`src/rtl/buzzer_pkg.sv`:
```
// Shared definitions for the buzzer note path (arbiter, tone generator, song player).
// Contents: default note bus width, owner encodings, silent-note constant and the
// arbiter FSM state type.
package buzzer_pkg;

    // Note bus: 7 scale bits + 3 octave bits, carried through unmodified.
    localparam int unsigned NOTE_W  = 10;
    localparam int unsigned OWNER_W = 2;

    // Current owner of the buzzer note bus.
    localparam logic [OWNER_W-1:0] OWN_NONE = 2'b00;
    localparam logic [OWNER_W-1:0] OWN_MAN  = 2'b01;
    localparam logic [OWNER_W-1:0] OWN_AUTO = 2'b10;

    // An all-zero note means silence.
    localparam logic [NOTE_W-1:0] NOTE_SILENT = '0;

    typedef enum logic [1:0] {
        ST_IDLE   = 2'd0,
        ST_MANUAL = 2'd1,
        ST_AUTO   = 2'd2,
        ST_GAP    = 2'd3
    } arb_state_t;

endpackage : buzzer_pkg

```
`src/rtl/switch_debounce.sv`:
```
// Debounces a vector of mechanical switch lines.
// Ports:
//   clk, rst_n  clock / asynchronous active-low reset
//   sw_raw      raw switch vector, asynchronous to clk
//   sw_db       debounced vector; updates once the synchronised vector has been
//               stable for DEB_CYCLES clocks
module switch_debounce #(
    parameter int unsigned NOTE_W     = 10,
    parameter int unsigned DEB_CYCLES = 1000000
) (
    input  logic              clk,
    input  logic              rst_n,
    input  logic [NOTE_W-1:0] sw_raw,
    output logic [NOTE_W-1:0] sw_db
);

    localparam int unsigned       CNT_W    = (DEB_CYCLES > 1) ? $clog2(DEB_CYCLES) : 1;
    localparam logic [CNT_W-1:0]  CNT_LAST = CNT_W'(DEB_CYCLES - 1);

    logic [NOTE_W-1:0] sync1;
    logic [NOTE_W-1:0] sync2;
    logic [CNT_W-1:0]  cnt;

    // Two-flop synchroniser plus stability counter. Comparing sync1 against sync2
    // spots a change of the synchronised vector one clock ahead, so the counter
    // restarts on the same edge that the new value lands in sync2. The counter
    // parks at CNT_LAST while the vector stays stable.
    always_ff @(posedge clk or negedge rst_n) begin
        if (!rst_n) begin
            sync1 <= '0;
            sync2 <= '0;
            cnt   <= '0;
            sw_db <= '0;
        end else begin
            sync1 <= sw_raw;
            sync2 <= sync1;
            if (sync1 != sync2) begin
                cnt <= '0;
            end else if (cnt == CNT_LAST) begin
                sw_db <= sync2;
            end else begin
                cnt <= cnt + 1'b1;
            end
        end
    end

endmodule : switch_debounce

```
`src/rtl/buzzer_note_arbiter.sv`:
```
// Shares the buzzer note bus between live switch play (manual, priority) and an
// auto-play note stream, with a silent articulation gap between every change of
// owner or auto note.
// Ports:
//   clk, rst_n   clock / asynchronous active-low reset
//   sw_raw       raw switch vector (asynchronous)
//   manual_en    1 = switches may play
//   tick_en      one-cycle duration strobe for auto notes
//   auto_valid   auto note offered; auto_note / auto_dur its note and length in ticks
//   auto_ready   auto note accepted this cycle (IDLE only, combinational)
//   auto_abort   one-cycle pulse when an accepted auto note is cut by manual play
//   buzzer_note  registered note to the tone generator (0 = silence)
//   owner        00 none, 01 manual, 10 auto
module buzzer_note_arbiter
    import buzzer_pkg::*;
#(
    parameter int unsigned NOTE_W     = buzzer_pkg::NOTE_W,
    parameter int unsigned DUR_W      = 16,
    parameter int unsigned DEB_CYCLES = 1000000,
    parameter int unsigned GAP_CYCLES = 2000000
) (
    input  logic              clk,
    input  logic              rst_n,
    input  logic [NOTE_W-1:0] sw_raw,
    input  logic              manual_en,
    input  logic              tick_en,
    input  logic              auto_valid,
    input  logic [NOTE_W-1:0] auto_note,
    input  logic [DUR_W-1:0]  auto_dur,
    output logic              auto_ready,
    output logic              auto_abort,
    output logic [NOTE_W-1:0] buzzer_note,
    output logic [1:0]        owner
);

    localparam int unsigned      GAP_W    = (GAP_CYCLES > 1) ? $clog2(GAP_CYCLES) : 1;
    localparam logic [GAP_W-1:0] GAP_LAST = GAP_W'(GAP_CYCLES - 1);
    localparam logic [NOTE_W-1:0] SILENT  = NOTE_W'(NOTE_SILENT);

    logic [NOTE_W-1:0] sw_db;
    logic              manual_req;
    logic              ready_arm;
    logic              handshake;

    arb_state_t        state;
    arb_state_t        state_nxt;
    logic [DUR_W-1:0]  dur_cnt;
    logic [DUR_W-1:0]  dur_nxt;
    logic [GAP_W-1:0]  gap_cnt;
    logic [GAP_W-1:0]  gap_nxt;
    logic [NOTE_W-1:0] note_latch;
    logic [NOTE_W-1:0] latch_nxt;
    logic [NOTE_W-1:0] note_nxt;
    logic [1:0]        owner_nxt;
    logic              abort_nxt;

    switch_debounce #(
        .NOTE_W     (NOTE_W),
        .DEB_CYCLES (DEB_CYCLES)
    ) u_debounce (
        .clk    (clk),
        .rst_n  (rst_n),
        .sw_raw (sw_raw),
        .sw_db  (sw_db)
    );

    assign manual_req = manual_en && (sw_db != '0);

    // ready_arm holds auto_ready low while reset is asserted and for the first
    // clock after it is released.
    assign auto_ready = ready_arm && (state == ST_IDLE) && !manual_req;
    assign handshake  = auto_valid && auto_ready;

    // State, counters and registered outputs.
    always_ff @(posedge clk or negedge rst_n) begin
        if (!rst_n) begin
            state       <= ST_IDLE;
            dur_cnt     <= '0;
            gap_cnt     <= '0;
            note_latch  <= '0;
            ready_arm   <= 1'b0;
            buzzer_note <= '0;
            owner       <= OWN_NONE;
            auto_abort  <= 1'b0;
        end else begin
            state       <= state_nxt;
            dur_cnt     <= dur_nxt;
            gap_cnt     <= gap_nxt;
            note_latch  <= latch_nxt;
            ready_arm   <= 1'b1;
            buzzer_note <= note_nxt;
            owner       <= owner_nxt;
            auto_abort  <= abort_nxt;
        end
    end

    // Next state and next output values; outputs are silent / unowned unless a
    // state drives them.
    always_comb begin
        state_nxt = state;
        dur_nxt   = dur_cnt;
        gap_nxt   = '0;
        latch_nxt = note_latch;
        note_nxt  = SILENT;
        owner_nxt = OWN_NONE;
        abort_nxt = 1'b0;

        unique case (state)
            ST_IDLE: begin
                if (manual_req) begin
                    state_nxt = ST_MANUAL;
                    note_nxt  = sw_db;
                    owner_nxt = OWN_MAN;
                end else if (handshake) begin
                    state_nxt = ST_AUTO;
                    latch_nxt = auto_note;
                    dur_nxt   = (auto_dur == '0) ? DUR_W'(1) : auto_dur;
                    note_nxt  = auto_note;
                    owner_nxt = OWN_AUTO;
                end
            end

            ST_MANUAL: begin
                // Chord / octave changes pass straight through without a gap.
                if (!manual_req) begin
                    state_nxt = ST_GAP;
                end else begin
                    note_nxt  = sw_db;
                    owner_nxt = OWN_MAN;
                end
            end

            ST_AUTO: begin
                // Pre-emption is checked first so it wins over a same-cycle expiry.
                if (manual_req) begin
                    state_nxt = ST_GAP;
                    abort_nxt = 1'b1;
                end else if (tick_en && (dur_cnt <= DUR_W'(1))) begin
                    state_nxt = ST_GAP;
                end else begin
                    if (tick_en) begin
                        dur_nxt = dur_cnt - 1'b1;
                    end
                    note_nxt  = note_latch;
                    owner_nxt = OWN_AUTO;
                end
            end

            ST_GAP: begin
                // Requests wait here; the gap length is fixed regardless of input activity.
                if (gap_cnt == GAP_LAST) begin
                    state_nxt = ST_IDLE;
                end else begin
                    gap_nxt = gap_cnt + 1'b1;
                end
            end

            default: begin
                state_nxt = ST_IDLE;
            end
        endcase
    end

endmodule : buzzer_note_arbiter

```
`config.mk`:
```
export PLATFORM = asap7
export DESIGN_NAME = buzzer_note_arbiter
export DESIGN_NICKNAME = d
export VERILOG_FILES = /design/src/rtl/buzzer_pkg.sv /design/src/rtl/switch_debounce.sv /design/src/rtl/buzzer_note_arbiter.sv
export SDC_FILE = /design/constraint.sdc
export NUM_CORES = 1
export LEC_CHECK = 0
export ABC_AREA = 1
export BUFFER_PORTS_ARGS = -buffer_cell BUFx4_ASAP7_75t_R
export CORE_MARGIN = 1
export CORE_UTILIZATION = 61
export CORNER = BC
export CTS_CLUSTER_SIZE = 28
export DETAILED_ROUTE_END_ITERATION = 7
export GPL_TIMING_DRIVEN = 1
export PLACE_DENSITY = 0.95
export SLEW_MARGIN = 20
export SYNTH_ARGS = -nofsm -noshare
export SYNTH_HDL_FRONTEND = slang
export SYNTH_SLANG_ARGS = --single-unit
```
`constraint.sdc`:
```
# times in ps, capacitances in fF
create_clock -name clk -period 280 [get_ports clk]
set_input_delay 14 -clock clk [delete_from_list [all_inputs] [get_ports clk]]
set_output_delay 14 -clock clk [all_outputs]
set_load 0.5 [all_outputs]
```
==> results of run 1 <==
-- sequential cells by signal, summed over array words and instances, names as in the netlist --
register and count:
gap_cnt 21, u_debounce.cnt 20, dur_cnt 16, buzzer_note 10, note_latch 10, u_debounce.sw_db 10, u_debounce.sync1 10, u_debounce.sync2 10
owner 2, state 2, auto_abort 1, ready_arm 1
-- synth_stat cells (2+ instances only) --
library cell | instances | area share (%)
INVx1 | 116 | 5.6
AND4x1 | 9 | 1.0
AND3x1 | 22 | 2.1
NOR2x1 | 77 | 7.4
OA21x2 | 13 | 1.5
BUFx3 | 5 | 0.48
XOR2x2 | 14 | 2.5
NAND2x1 | 81 | 7.8
DFFASRHQNx1 | 113 | 47
BUFx2 | 11 | 0.88
INVx2 | 3 | 0.19
XNOR2x2 | 3 | 0.53
NOR2x2 | 2 | 0.32
OR2x2 | 5 | 0.48
NAND3x1 | 10 | 1.8
AOI22x1 | 10 | 1.6
AOI21x1 | 18 | 2.3
OAI21x1 | 53 | 6.8
AND2x2 | 22 | 2.1
OR4x1 | 11 | 1.2
NOR3x1 | 9 | 1.6
NAND2x2 | 5 | 0.80
AO21x1 | 38 | 3.6
-- logic make-up after synthesis --
family / Yosys count / share of synthesized area, %
buffers and inverters: 136 / 7.27
other: 1 / 0.0479
AOI/OAI and AO/OA: 134 / 16.1
and+or+nand+nor: 254 / 26.6
xor gates and xnor gates: 17 / 2.99
DFF: 113 / 46.9
-- worst max-delay path: cells and delay by family, from the launching register on --
kind	cells	cell delay, ps
AO/OA/AOI/OAI	1	8
buffers and inverters	2	48
flip-flops	1	50
AND/OR/NAND/NOR	7	126
-- area by class of cell --
type | count | share of cell area [%]
timing repair buffer | 182 | 12.6
inverter | 119 | 4.44
multi-input combinational | 405 | 35.3
clock buffer | 17 | 2.85
tie | 114 | 4.21
sequential | 113 | 36.2
clock inverter | 15 | 2.16
tap | 90 | 2.22
-- repair_timing --
action,4_1_cts,5_1_grt
resized for setup,0,0
hold endpoints to repair,70,4
hold buffers,116,4
setup buffers,0,0
-- through the flow --
stage | area (µm²) | setup slack [ps] | std cells | power, mW | hold WS [ps]
6_report | 118 | 27.5 | 1055 | 2.46 | -19.4
5_1_grt | 118 | 21.0 | 1055 | 2.52 | 0.545
4_1_cts | 118 | 40.9 | 1051 | 2.41 | 0.661
3_5_place_dp | 104 | 42.1 | 903 | 1.67 | 20.3
3_3_place_gp | 104 | 46.7 | 903 | 1.66 | 20.2
2_1_floorplan | 96.2 | 53.9 | 768 | 1.52 | -2.90
-- layout by cell type, fill, tap and decap left out, types with 8 or more instances in the layout --
cell | synthesis | layout
NAND3x1 | 10 | 10
BUFx4 | 0 | 55
BUFx2 | 11 | 120
AND3x1 | 22 | 22
OA21x2 | 13 | 13
NAND2x1 | 81 | 81
BUFx10 | 0 | 16
AND4x1 | 9 | 9
XOR2x2 | 14 | 14
NOR2x1 | 77 | 77
AOI22x1 | 10 | 10
OR4x1 | 11 | 11
DFFASRHQNx1 | 113 | 113
OAI21x1 | 53 | 53
NOR3x1 | 9 | 9
TIEHIx1 | 1 | 114
AOI21x1 | 18 | 18
AND2x2 | 22 | 22
BUFx3 | 5 | 8
INVx1 | 116 | 116
AO21x1 | 38 | 38
-- worst max path at each step --
stage / endpoint / slack (ps)
after floorplan: dur_cnt[7]$_DFFE_PN0P_ / 54
after global placement: dur_cnt[6]$_DFFE_PN0P_ / 47
after detailed placement: dur_cnt[6]$_DFFE_PN0P_ / 42
after CTS: u_debounce.sw_db[6]$_DFFE_PN0P_ / 41
after global routing: u_debounce.sw_db[5]$_DFFE_PN0P_ / 21
final: u_debounce.sw_db[5]$_DFFE_PN0P_ / 28
-- routing by layer --
| layer | up-vias | share of wire (%) | global-route usage (%) |
|---|---|---|---|
| M1 | 2547 | - | - |
| M2 | 3820 | 28 | 25.9 |
| M3 | 600 | 57 | 32.2 |
| M4 | 96 | 11 | 3.95 |
| M5 | 2 | 4.7 | 5.35 |
| M6 | 2 | 0 | 0 |
| M7 | - | 0.046 | 0 |
-- report_power, final --
group          internal [mW]  leakage (nW)  switching, mW
clock                  0.378          4.39          0.329
combinational          0.425          39.5          0.575
sequential             0.621          12.2          0.130
==> metrics.cfg, run 1 <==
[critical_path]
endpoint_kind=flop
crit_top_cell=NAND2x1
crit_type=reg2reg
worstPathArrival_ps=300
reg2reg_from=u_debounce.cnt[0]$_DFFE_PN0P_
rrSetupSlack_ps=28
worstRegToRegCells=10
startpoint=u_debounce.cnt[0]$_DFFE_PN0P_
critPathSlowestCell=DFFASRHQNx1
cp_max_fo=20
cp-start-kind=flop
path_cells=NOR2x1 -> AND2x2 -> NAND2x1 -> NOR3x1 -> INVx1 -> NOR2x1 -> NAND2x1 -> BUFx3 -> NAND2x1 -> OAI21x1
cp_slowest_stage_delay_ps=50
cp.required_ps=327
r2r_end=u_debounce.sw_db[5]$_DFFE_PN0P_

[cts]
cts-root-buf=BUFx4
htree_levels=4
cts_made_buffers=17
clk_latency_ps=63
tritoncts=built
clk_pin_slew_ps=13
cts.sinks=113
clockBufferDepth=2

[place]
place.gp.congestion=0.558
io_buffers=54
dp_hpwl_um=1100

[layout]
utilization_pct=79.8
drive_above_1_share_pct=29.2
ff_latch_area_um2=42.8
n_fill_cell=515
antenna_cells=0
layout.nets=993
multi_input_comb_area_um2=41.7
syn2layout_area_growth_pct=29.7

[floorplan]
row_count=45
core_area_um2=148
fp.dieH_um=14.2
initial_core_util_pct=61.5
die_w_um=14.2
ios=55
die_area_um2=203

[drt]
vias_per_cell=6.70
vias=7067
wl_per_cell_um=2.08
route.m4.wl_um=232
wl_um=2190
first_pass_iters=4
wl_m3_um=1250
drc=0
wirelength_m2_um=604
dr.first_iter.drc_count=134
ant_nets=0

[pwr]
ir_drop_uv=8260
p_leak_nw=56.0
p_per_area_mw_per_mm2=20800

[run]
maxCapViolations=0

[sta]
slew_headroom_pct=-23.2
fmax_ghz=3.96
fin_crit_ps=252
worst-slew-pin-transition_ps=394
tns_ps=0
rsz0062_at_grt=false
hold_viol=5
post-route-period-util_pct=90.2
fin_hold_ws_ps=-19.4
setup_viol=0
finalMaxSlewViolations=63
finClkSkew_ps=5.68

[global_route]
grt_overflow=0
track_usage_pct=13.9
grt_pass1_wl_um=3420
grt_max_degree=114
grt_pass1_vias=6795

[logic_synthesis]
ys.flop_type=DFFASRHQNx1
ys_ff_latch=113
synth-async-reset-ratio_pct=100
synth.avg_cell_area_um2=0.139
synth_cell_types=28
synth_cells=655
syn-cell-area_um2=91.3
synth_warnings=1
ys_seq_area_share_pct=46.9

[outcome]
status=finished, violations left
violations=negative hold slack, max-slew violations

[hold_path]
hold_path.class=in2async

Note: power is estimated with default switching activity, not from simulation.
==> run 2: changes to the inputs <==
--- a/config.mk
+++ b/config.mk
@@ -8,12 +8,12 @@
 export ABC_AREA = 1
 export BUFFER_PORTS_ARGS = -buffer_cell BUFx4_ASAP7_75t_R
 export CORE_MARGIN = 1
-export CORE_UTILIZATION = 61
+export CORE_UTILIZATION = 45
 export CORNER = BC
-export CTS_CLUSTER_SIZE = 28
+export CTS_BUF_LIST = BUFx4_ASAP7_75t_R BUFx8_ASAP7_75t_R BUFx16f_ASAP7_75t_R
 export DETAILED_ROUTE_END_ITERATION = 7
 export GPL_TIMING_DRIVEN = 1
-export PLACE_DENSITY = 0.95
+export PLACE_DENSITY = 0.77
 export SLEW_MARGIN = 20
 export SYNTH_ARGS = -nofsm -noshare
 export SYNTH_HDL_FRONTEND = slang
==> run 2 against run 1 <==
  * The run now ends clean
  * Core utilization decreased by 17 points
  * Critical path type unchanged
  * Via count decreased by 5.3%
  * Clock skew increased by 1.4 ps
  * Worst hold slack improved by 22 ps
  * Clock power increased by 36%
  * Global-route usage decreased by 5.1 points
  * First-iteration DRC count decreased by 19%
  * Critical path depth unchanged
  * Sequential power decreased by 1%
  * Register-to-register slack about the same
  * Total power increased by 14%
==> metrics.cfg, run 2 (synthesized netlist as in run 1, its figures left out) <==
[outcome]
status=complete, no violations  ; was finished, violations left

[critical_path]
cp.required_ps=345  ; was 327 ps
worstPathArrival_ps=319  ; was 300 ps
cp_slowest_stage_delay_ps=56  ; was 50 ps
crit_top_cell=NAND2x1  ; unchanged
path_cells=NAND2x1 -> NOR2x1 -> NAND2x1 -> OR2x2 -> NAND2x1 -> AOI21x1 -> BUFx6f -> NAND2x1 -> OAI21x1 -> BUFx2  ; was NOR2x1 -> AND2x2 -> NAND2x1 -> NOR3x1 -> INVx1 -> NOR2x1 -> NAND2x1 -> BUFx3 -> NAND2x1 -> OAI21x1
crit_type=reg2reg  ; unchanged
endpoint_kind=flop  ; unchanged
critPathSlowestCell=DFFASRHQNx1  ; unchanged
rrSetupSlack_ps=27  ; was 28 ps
cp-start-kind=flop  ; unchanged
cpLargestDelayFamily=simple AND/OR/NAND/NOR gates  ; unchanged
cp_max_fo=14  ; was 20
timing.critical_path.buf_inv=2  ; unchanged

[cts]
cts-root-buf=BUFx4  ; unchanged
cts_setup_buffers=0  ; unchanged
cts.sinks=113  ; unchanged
clk_latency_ps=80  ; was 63 ps
cts_hold_buf=192  ; was 116
cts_made_buffers=17  ; unchanged
clockBufferDepth=2  ; unchanged
htree_levels=4  ; unchanged
tritoncts=built  ; unchanged
clk_pin_slew_ps=11  ; was 13 ps

[place]
io_buffers=54  ; unchanged
place.gp.congestion=0.547  ; was 0.558
post-place-cells=920  ; was 903
placed_area_um2=104  ; about the same
dp_hpwl_um=1110  ; was 1100 µm

[pwr]
p_leak_nw=62.0  ; was 56.0 nW
p_total_mw=2.81  ; was 2.46 mW
ir_drop_uv=11400  ; was 8260 µV
p_per_area_mw_per_mm2=22300  ; was 20800 mW/mm²

[layout]
n_fill_cell=928  ; was 515
syn2layout_area_growth_pct=38.2  ; was 29.7%
layoutNonFillerInstCount=1144  ; was 1055
layout.nets=1068  ; was 993
final_common_cell=BUFx2  ; unchanged
layout_common_cells=BUFx2, INVx1, TIEHIx1  ; unchanged
antenna_cells=0  ; unchanged
fin_area_um2=126  ; was 118 µm²
largest_reg_flops=21  ; unchanged
reg_top3=gap_cnt: 21 flops, u_debounce.cnt: 20 flops, dur_cnt: 16 flops  ; unchanged
drive_above_1_share_pct=34.3  ; was 29.2%
top_register=gap_cnt  ; unchanged

[floorplan]
ios=55  ; unchanged
fp.dieH_um=16.2  ; was 14.2 µm
die_w_um=16.2  ; was 14.2 µm
initial_core_util_pct=45.8  ; was 61.5%
die_area_um2=264  ; was 203 µm²
core_area_um2=199  ; was 148 µm²
row_count=52  ; was 45

[drt]
drc=0  ; unchanged
wl_um=1790  ; was 2190 µm
vias=6691  ; was 7067
dr.first_iter.drc_count=109  ; was 134
first_pass_iters=4  ; unchanged
vias_per_cell=5.85  ; was 6.70
wl_per_cell_um=1.56  ; was 2.08 µm
ant_nets=0  ; unchanged

[global_route]
grt_pass1_wl_um=3010  ; was 3420 µm
grt_pass1_vias=6639  ; was 6795
grt_overflow=0  ; unchanged
grt_max_degree=83  ; was 114
track_usage_pct=8.77  ; was 13.9%

[hold_path]
hold_path.class=in2reg  ; was in2async

[sta]
setup_viol=0  ; unchanged
fin_crit_ps=253  ; was 252 ps
post-route-period-util_pct=90.5  ; was 90.2%
finClkSkew_ps=7.07  ; was 5.68 ps
tns_ps=0  ; unchanged
rsz0062_at_grt=false  ; unchanged
worst-slew-pin-transition_ps=142  ; was 394 ps
slew_headroom_pct=55.7  ; was -23.2%
hold_viol=0  ; was 5
finalMaxSlewViolations=0  ; was 63
fmax_ghz=3.95  ; was 3.96 GHz

[run]
maxCapViolations=0  ; unchanged

-- run 2: changes by cell type in the layout (fill, tap and decap cells not counted) --
cell | previous run | this run
INVx3 | 3 | 2
BUFx3 | 8 | 9
BUFx6f | 0 | 2
BUFx10 | 16 | 0
BUFx2 | 120 | 191
CKINVDCx5p33 | 3 | 2
INVx5 | 4 | 8
INVx2 | 3 | 4
INVx4 | 3 | 0
BUFx8 | 0 | 1
BUFx16f | 0 | 16
-- run 2: power by group --
part           internal (mW)  switching (mW)  leakage [nW]
Sequential             0.620           0.121          12.2
Combinational          0.524           0.581          43.3
Clock                  0.598           0.366          6.50
-- run 2: per-stage QoR --
| stage | hold slack (ps) | utilization, % | setup WS, ps |
|---|---|---|---|
| after floorplan | -2.90 | - | 53.9 |
| after global placement | 20.2 | 52.4 | 50.0 |
| after detailed placement | 20.3 | 52.4 | 46.2 |
| after CTS | 1.38 | 63.3 | 29.1 |
| after global routing | 1.96 | 63.3 | 17.2 |
| final | 2.43 | 63.3 | 26.6 |
-- run 2: area by class of cell --
class	count	area, µm²	share of cell area, %
flip-flops and latches	113	42.8	34.0
multi-input cells	405	41.7	33.1
repair buffers	257	20.7	16.4
inverters	119	5.25	4.16
clock buffers	17	5.23	4.15
tie cells	114	4.99	3.95
well taps	104	3.03	2.40
clock inverters	15	2.36	1.87
-- run 2: worst paths after layout --
kind | startpoint | end | cells past startpoint
hold / removal | auto_note[6] | note_latch[6]$_DFFE_PN0P_ | 6
setup / recovery | dur_cnt[4]$_DFFE_PN0P_ | dur_cnt[2]$_DFFE_PN0P_ | 10
min in group asynchronous | rst_n | dur_cnt[2]$_DFFE_PN0P_ | 7
setup reg to reg | dur_cnt[4]$_DFFE_PN0P_ | dur_cnt[2]$_DFFE_PN0P_ | 10
hold reg to reg | u_debounce.sync1[2]$_DFF_PN0_ | u_debounce.sync2[2]$_DFF_PN0_ | 1
max in group asynchronous | rst_n | u_debounce.cnt[11]$_DFFE_PN0P_ | 7
-- run 2: metal layers --
metal / wire length (µm) / GRT usage [%]
M7: 0 / 0
M5: 38 / 2.13
M2: 633 / 18.4
M6: 0 / 0
M4: 136 / 2.42
M3: 981 / 19.5
-- run 2: worst reg2reg max path, stage by stage, from the launching register on --
cell and delay [ps]:
DFFASRHQNx1 56, NAND2x1 27, NOR2x1 19, NAND2x1 14, OR2x2 18, NAND2x1 13
AOI21x1 29, BUFx6f 26, NAND2x1 16, OAI21x1 7, BUFx2 15
==> run 3: changes to the inputs <==
--- a/config.mk
+++ b/config.mk
@@ -8,12 +8,12 @@
 export ABC_AREA = 1
 export BUFFER_PORTS_ARGS = -buffer_cell BUFx4_ASAP7_75t_R
 export CORE_MARGIN = 1
-export CORE_UTILIZATION = 45
+export CORE_UTILIZATION = 55
 export CORNER = BC
 export CTS_BUF_LIST = BUFx4_ASAP7_75t_R BUFx8_ASAP7_75t_R BUFx16f_ASAP7_75t_R
 export DETAILED_ROUTE_END_ITERATION = 7
 export GPL_TIMING_DRIVEN = 1
-export PLACE_DENSITY = 0.77
+export PLACE_DENSITY = 0.88
 export SLEW_MARGIN = 20
 export SYNTH_ARGS = -nofsm -noshare
 export SYNTH_HDL_FRONTEND = slang
==> run 3 against run 2 <==
  * The flow now finishes with violations (negative hold slack)
  * Clock power increased by 2%
  * Via count grew 7.3%
  * Critical path type unchanged
  * Total power shrank 0.27%
  * Routed wire length is 22% higher
  * Global-route usage is 3.5 points higher
  * Register-to-register slack got worse by 6 ps
  * Clock skew grew 4.4 ps
  * Setup slack got worse by 5.7 ps
  * Non-clock buffer count decreased by 11
  * Flip-flop and latch count unchanged
  * Critical path depth is 1 lower
==> metrics.cfg, run 3 (synthesized netlist as in run 1, its figures left out) <==
[outcome]
status=finished, violations left  ; was complete, no violations
violations=negative hold slack

[cts]
cts-root-buf=BUFx4  ; unchanged
htree_levels=4  ; unchanged
cts_made_buffers=17  ; unchanged
clockBufferDepth=2  ; unchanged
tritoncts=built  ; unchanged
clk_pin_slew_ps=11  ; about the same
cts.sinks=113  ; unchanged
clk_latency_ps=84  ; was 80 ps

[global_route]
grt_max_degree=81  ; was 83
grt_overflow=0  ; unchanged
grt_pass1_wl_um=3470  ; was 3010 µm
grt_pass1_vias=6904  ; was 6639
track_usage_pct=12.3  ; was 8.77%
busiest_layer=M3  ; unchanged
use_m2_pct=24.6  ; was 18.4%
globalRoutem4Util_pct=3.03  ; was 2.42%
grtUsagem3_pct=27.5  ; was 19.5%

[floorplan]
ios=55  ; unchanged
die_w_um=14.9  ; was 16.2 µm
core_area_um2=163  ; was 199 µm²
row_count=47  ; was 52
die_area_um2=221  ; was 264 µm²
fp.dieH_um=14.9  ; was 16.2 µm
initial_core_util_pct=56.0  ; was 45.8%

[pwr]
cell_internal_pwr_mw=1.73  ; was 1.74 mW
pwr-share-clk_pct=34.9  ; was 34.3%
pwr-share-seq_pct=26.7  ; was 26.4%
p_per_area_mw_per_mm2=22500  ; was 22300 mW/mm²
p_leak_nw=61.2  ; was 62.0 nW
sw_frac_of_total_pct=38.3  ; was 38.0%
p_comb_share_pct=38.4  ; was 39.3%
ir_drop_uv=7540  ; was 11400 µV
switchingPower_mw=1.07  ; about the same
p_total_mw=2.80  ; was 2.81 mW

[sta]
tns_ps=0  ; unchanged
fin_crit_ps=259  ; was 253 ps
post-route-period-util_pct=92.6  ; was 90.5%
fin_hold_ws_ps=-0.0294  ; was 2.43 ps
worst-slew-pin-transition_ps=187  ; was 142 ps
fmax_ghz=3.86  ; was 3.95 GHz
finClkSkew_ps=11.5  ; was 7.07 ps
setup_viol=0  ; unchanged
slew_headroom_pct=41.4  ; was 55.7%
finalMaxSlewViolations=0  ; unchanged
hold_viol=2  ; was 0
rsz0062_at_grt=false  ; unchanged

[critical_path]
endpoint_kind=flop  ; unchanged
cp-start-kind=flop  ; unchanged
r2r_end=dur_cnt[9]$_DFFE_PN0P_  ; was dur_cnt[2]$_DFFE_PN0P_
worstRegToRegCells=9  ; was 10
timing.critical_path.buf_inv=2  ; unchanged
cp_max_fo=18  ; was 14
cp.required_ps=342  ; was 345 ps
worstPathArrival_ps=321  ; was 319 ps
critPathSlowestCell=DFFASRHQNx1  ; unchanged
reg2reg_from=u_debounce.sw_db[1]$_DFFE_PN0P_  ; was dur_cnt[4]$_DFFE_PN0P_
rrSetupSlack_ps=21  ; was 27 ps
crit_type=reg2reg  ; unchanged
cpLargestDelayFamily=simple AND/OR/NAND/NOR gates  ; unchanged
path_cells=NAND2x2 -> NOR3x1 -> AOI21x1 -> NOR2x2 -> NAND2x2 -> AOI21x1 -> BUFx3 -> OAI21x1 -> BUFx2  ; was NAND2x1 -> NOR2x1 -> NAND2x1 -> OR2x2 -> NAND2x1 -> AOI21x1 -> BUFx6f -> NAND2x1 -> OAI21x1 -> BUFx2
cp_slowest_stage_delay_ps=50  ; was 56 ps

[drt]
wl_per_cell_um=1.95  ; was 1.56 µm
wl_um=2180  ; was 1790 µm
wl_m3_um=1220  ; was 981 µm
drc=0  ; unchanged
first_pass_iters=6  ; was 4
ant_nets=0  ; unchanged
vias=7178  ; was 6691
route.m4.wl_um=227  ; was 136 µm
dr.first_iter.drc_count=167  ; was 109
wirelength_m2_um=643  ; was 633 µm
vias_per_cell=6.40  ; was 5.85

[layout]
layout.nets=1057  ; was 1068
antenna_cells=0  ; unchanged
layout_common_cells=BUFx2, INVx1, TIEHIx1  ; unchanged
syn2layout_area_growth_pct=36.5  ; was 38.2%
reg_top3=gap_cnt: 21 flops, u_debounce.cnt: 20 flops, dur_cnt: 16 flops  ; unchanged
utilization_pct=76.4  ; was 63.3%
fin_area_um2=125  ; was 126 µm²
drive_above_1_share_pct=33.6  ; was 34.3%
largest_reg_flops=21  ; unchanged
final_common_cell=BUFx2  ; unchanged
top_register=gap_cnt  ; unchanged

[run]
maxCapViolations=0  ; unchanged

[place]
place.gp.congestion=0.573  ; was 0.547
io_buffers=54  ; unchanged
dp_hpwl_um=1080  ; was 1110 µm
placed_area_um2=104  ; about the same

[hold_path]
hold_path.class=in2async  ; was in2reg

==> run 3: cell types whose count changed in the layout (fill, tap and decap cells not counted), sizes merged <==
| cell | previous run | this run |
|---|---|---|
| CKINVDC | 4 | 2 |
| BUF | 274 | 265 |
| INV | 130 | 129 |
==> run 3: power groups by stage <==
stage | combinational [mW] | sequential [mW] | clock, mW
after floorplan | 0.799 | 0.722 | 0
after global placement | 0.913 | 0.749 | 0
after detailed placement | 0.921 | 0.749 | 0
after CTS | 1.05 | 0.742 | 0.969
after global routing | 1.12 | 0.753 | 1.00
final | 1.08 | 0.747 | 0.979
==> run 3: metal layers <==
metal  part of all wire (%)  vias to the layer above
M6                        0                        0
M5                      4.4                        0
M3                       56                      569
M4                       10                       86
M7                        0                        -
M2                       29                     3849
M1                        -                     2674
==> run 3: worst reg2reg max path: stages (launching register included) <==
cell and delay (ps):
DFFASRHQNx1 50, NAND2x2 18, NOR3x1 16, AOI21x1 27, NOR2x2 17, NAND2x2 30, AOI21x1 14, BUFx3 32
OAI21x1 22, BUFx2 15
==> run 3: worst max-delay path by stage <==
stage                                 endpoint  cells after the start  slack (ps)                       startpoint
6_report                dur_cnt[9]$_DFFE_PN0P_                      9          21  u_debounce.sw_db[1]$_DFFE_PN0P_
3_3_place_gp            dur_cnt[4]$_DFFE_PN0P_                      9          49  u_debounce.sw_db[1]$_DFFE_PN0P_
3_5_place_dp            dur_cnt[5]$_DFFE_PN0P_                      9          45  u_debounce.sw_db[1]$_DFFE_PN0P_
4_1_cts                 dur_cnt[9]$_DFFE_PN0P_                     10          34  u_debounce.sw_db[1]$_DFFE_PN0P_
2_1_floorplan           dur_cnt[7]$_DFFE_PN0P_                      9          54           dur_cnt[4]$_DFFE_PN0P_
5_1_grt        u_debounce.sw_db[9]$_DFFE_PN0P_                     10          16    u_debounce.cnt[0]$_DFFE_PN0P_
==> run 3: area by class of cell <==
class                           count  area [µm²]
Clock buffer                       19        5.58
Sequential cell                   113        42.8
Inverter                          119        5.25
Timing Repair Buffer              246        19.8
Tie cell                          114        4.99
Clock inverter                     12        1.60
Fill cell                         595        38.5
Multi-Input combinational cell    405        41.7
Tap cell                           94        2.74
==> run 3: repair_timing <==
action	CTS	global route
hold endpoints to repair	131	2
hold buffers	181	2
setup buffers	0	0
==> run 3: through the flow <==
step	setup slack, ps	hold slack, ps	std cells
5_1_grt	16.2	0.651	1122
4_1_cts	34.1	0.0350	1120
6_report	20.8	-0.0294	1122
2_1_floorplan	53.9	-2.90	768
3_5_place_dp	45.0	20.3	908
3_3_place_gp	48.5	20.2	908
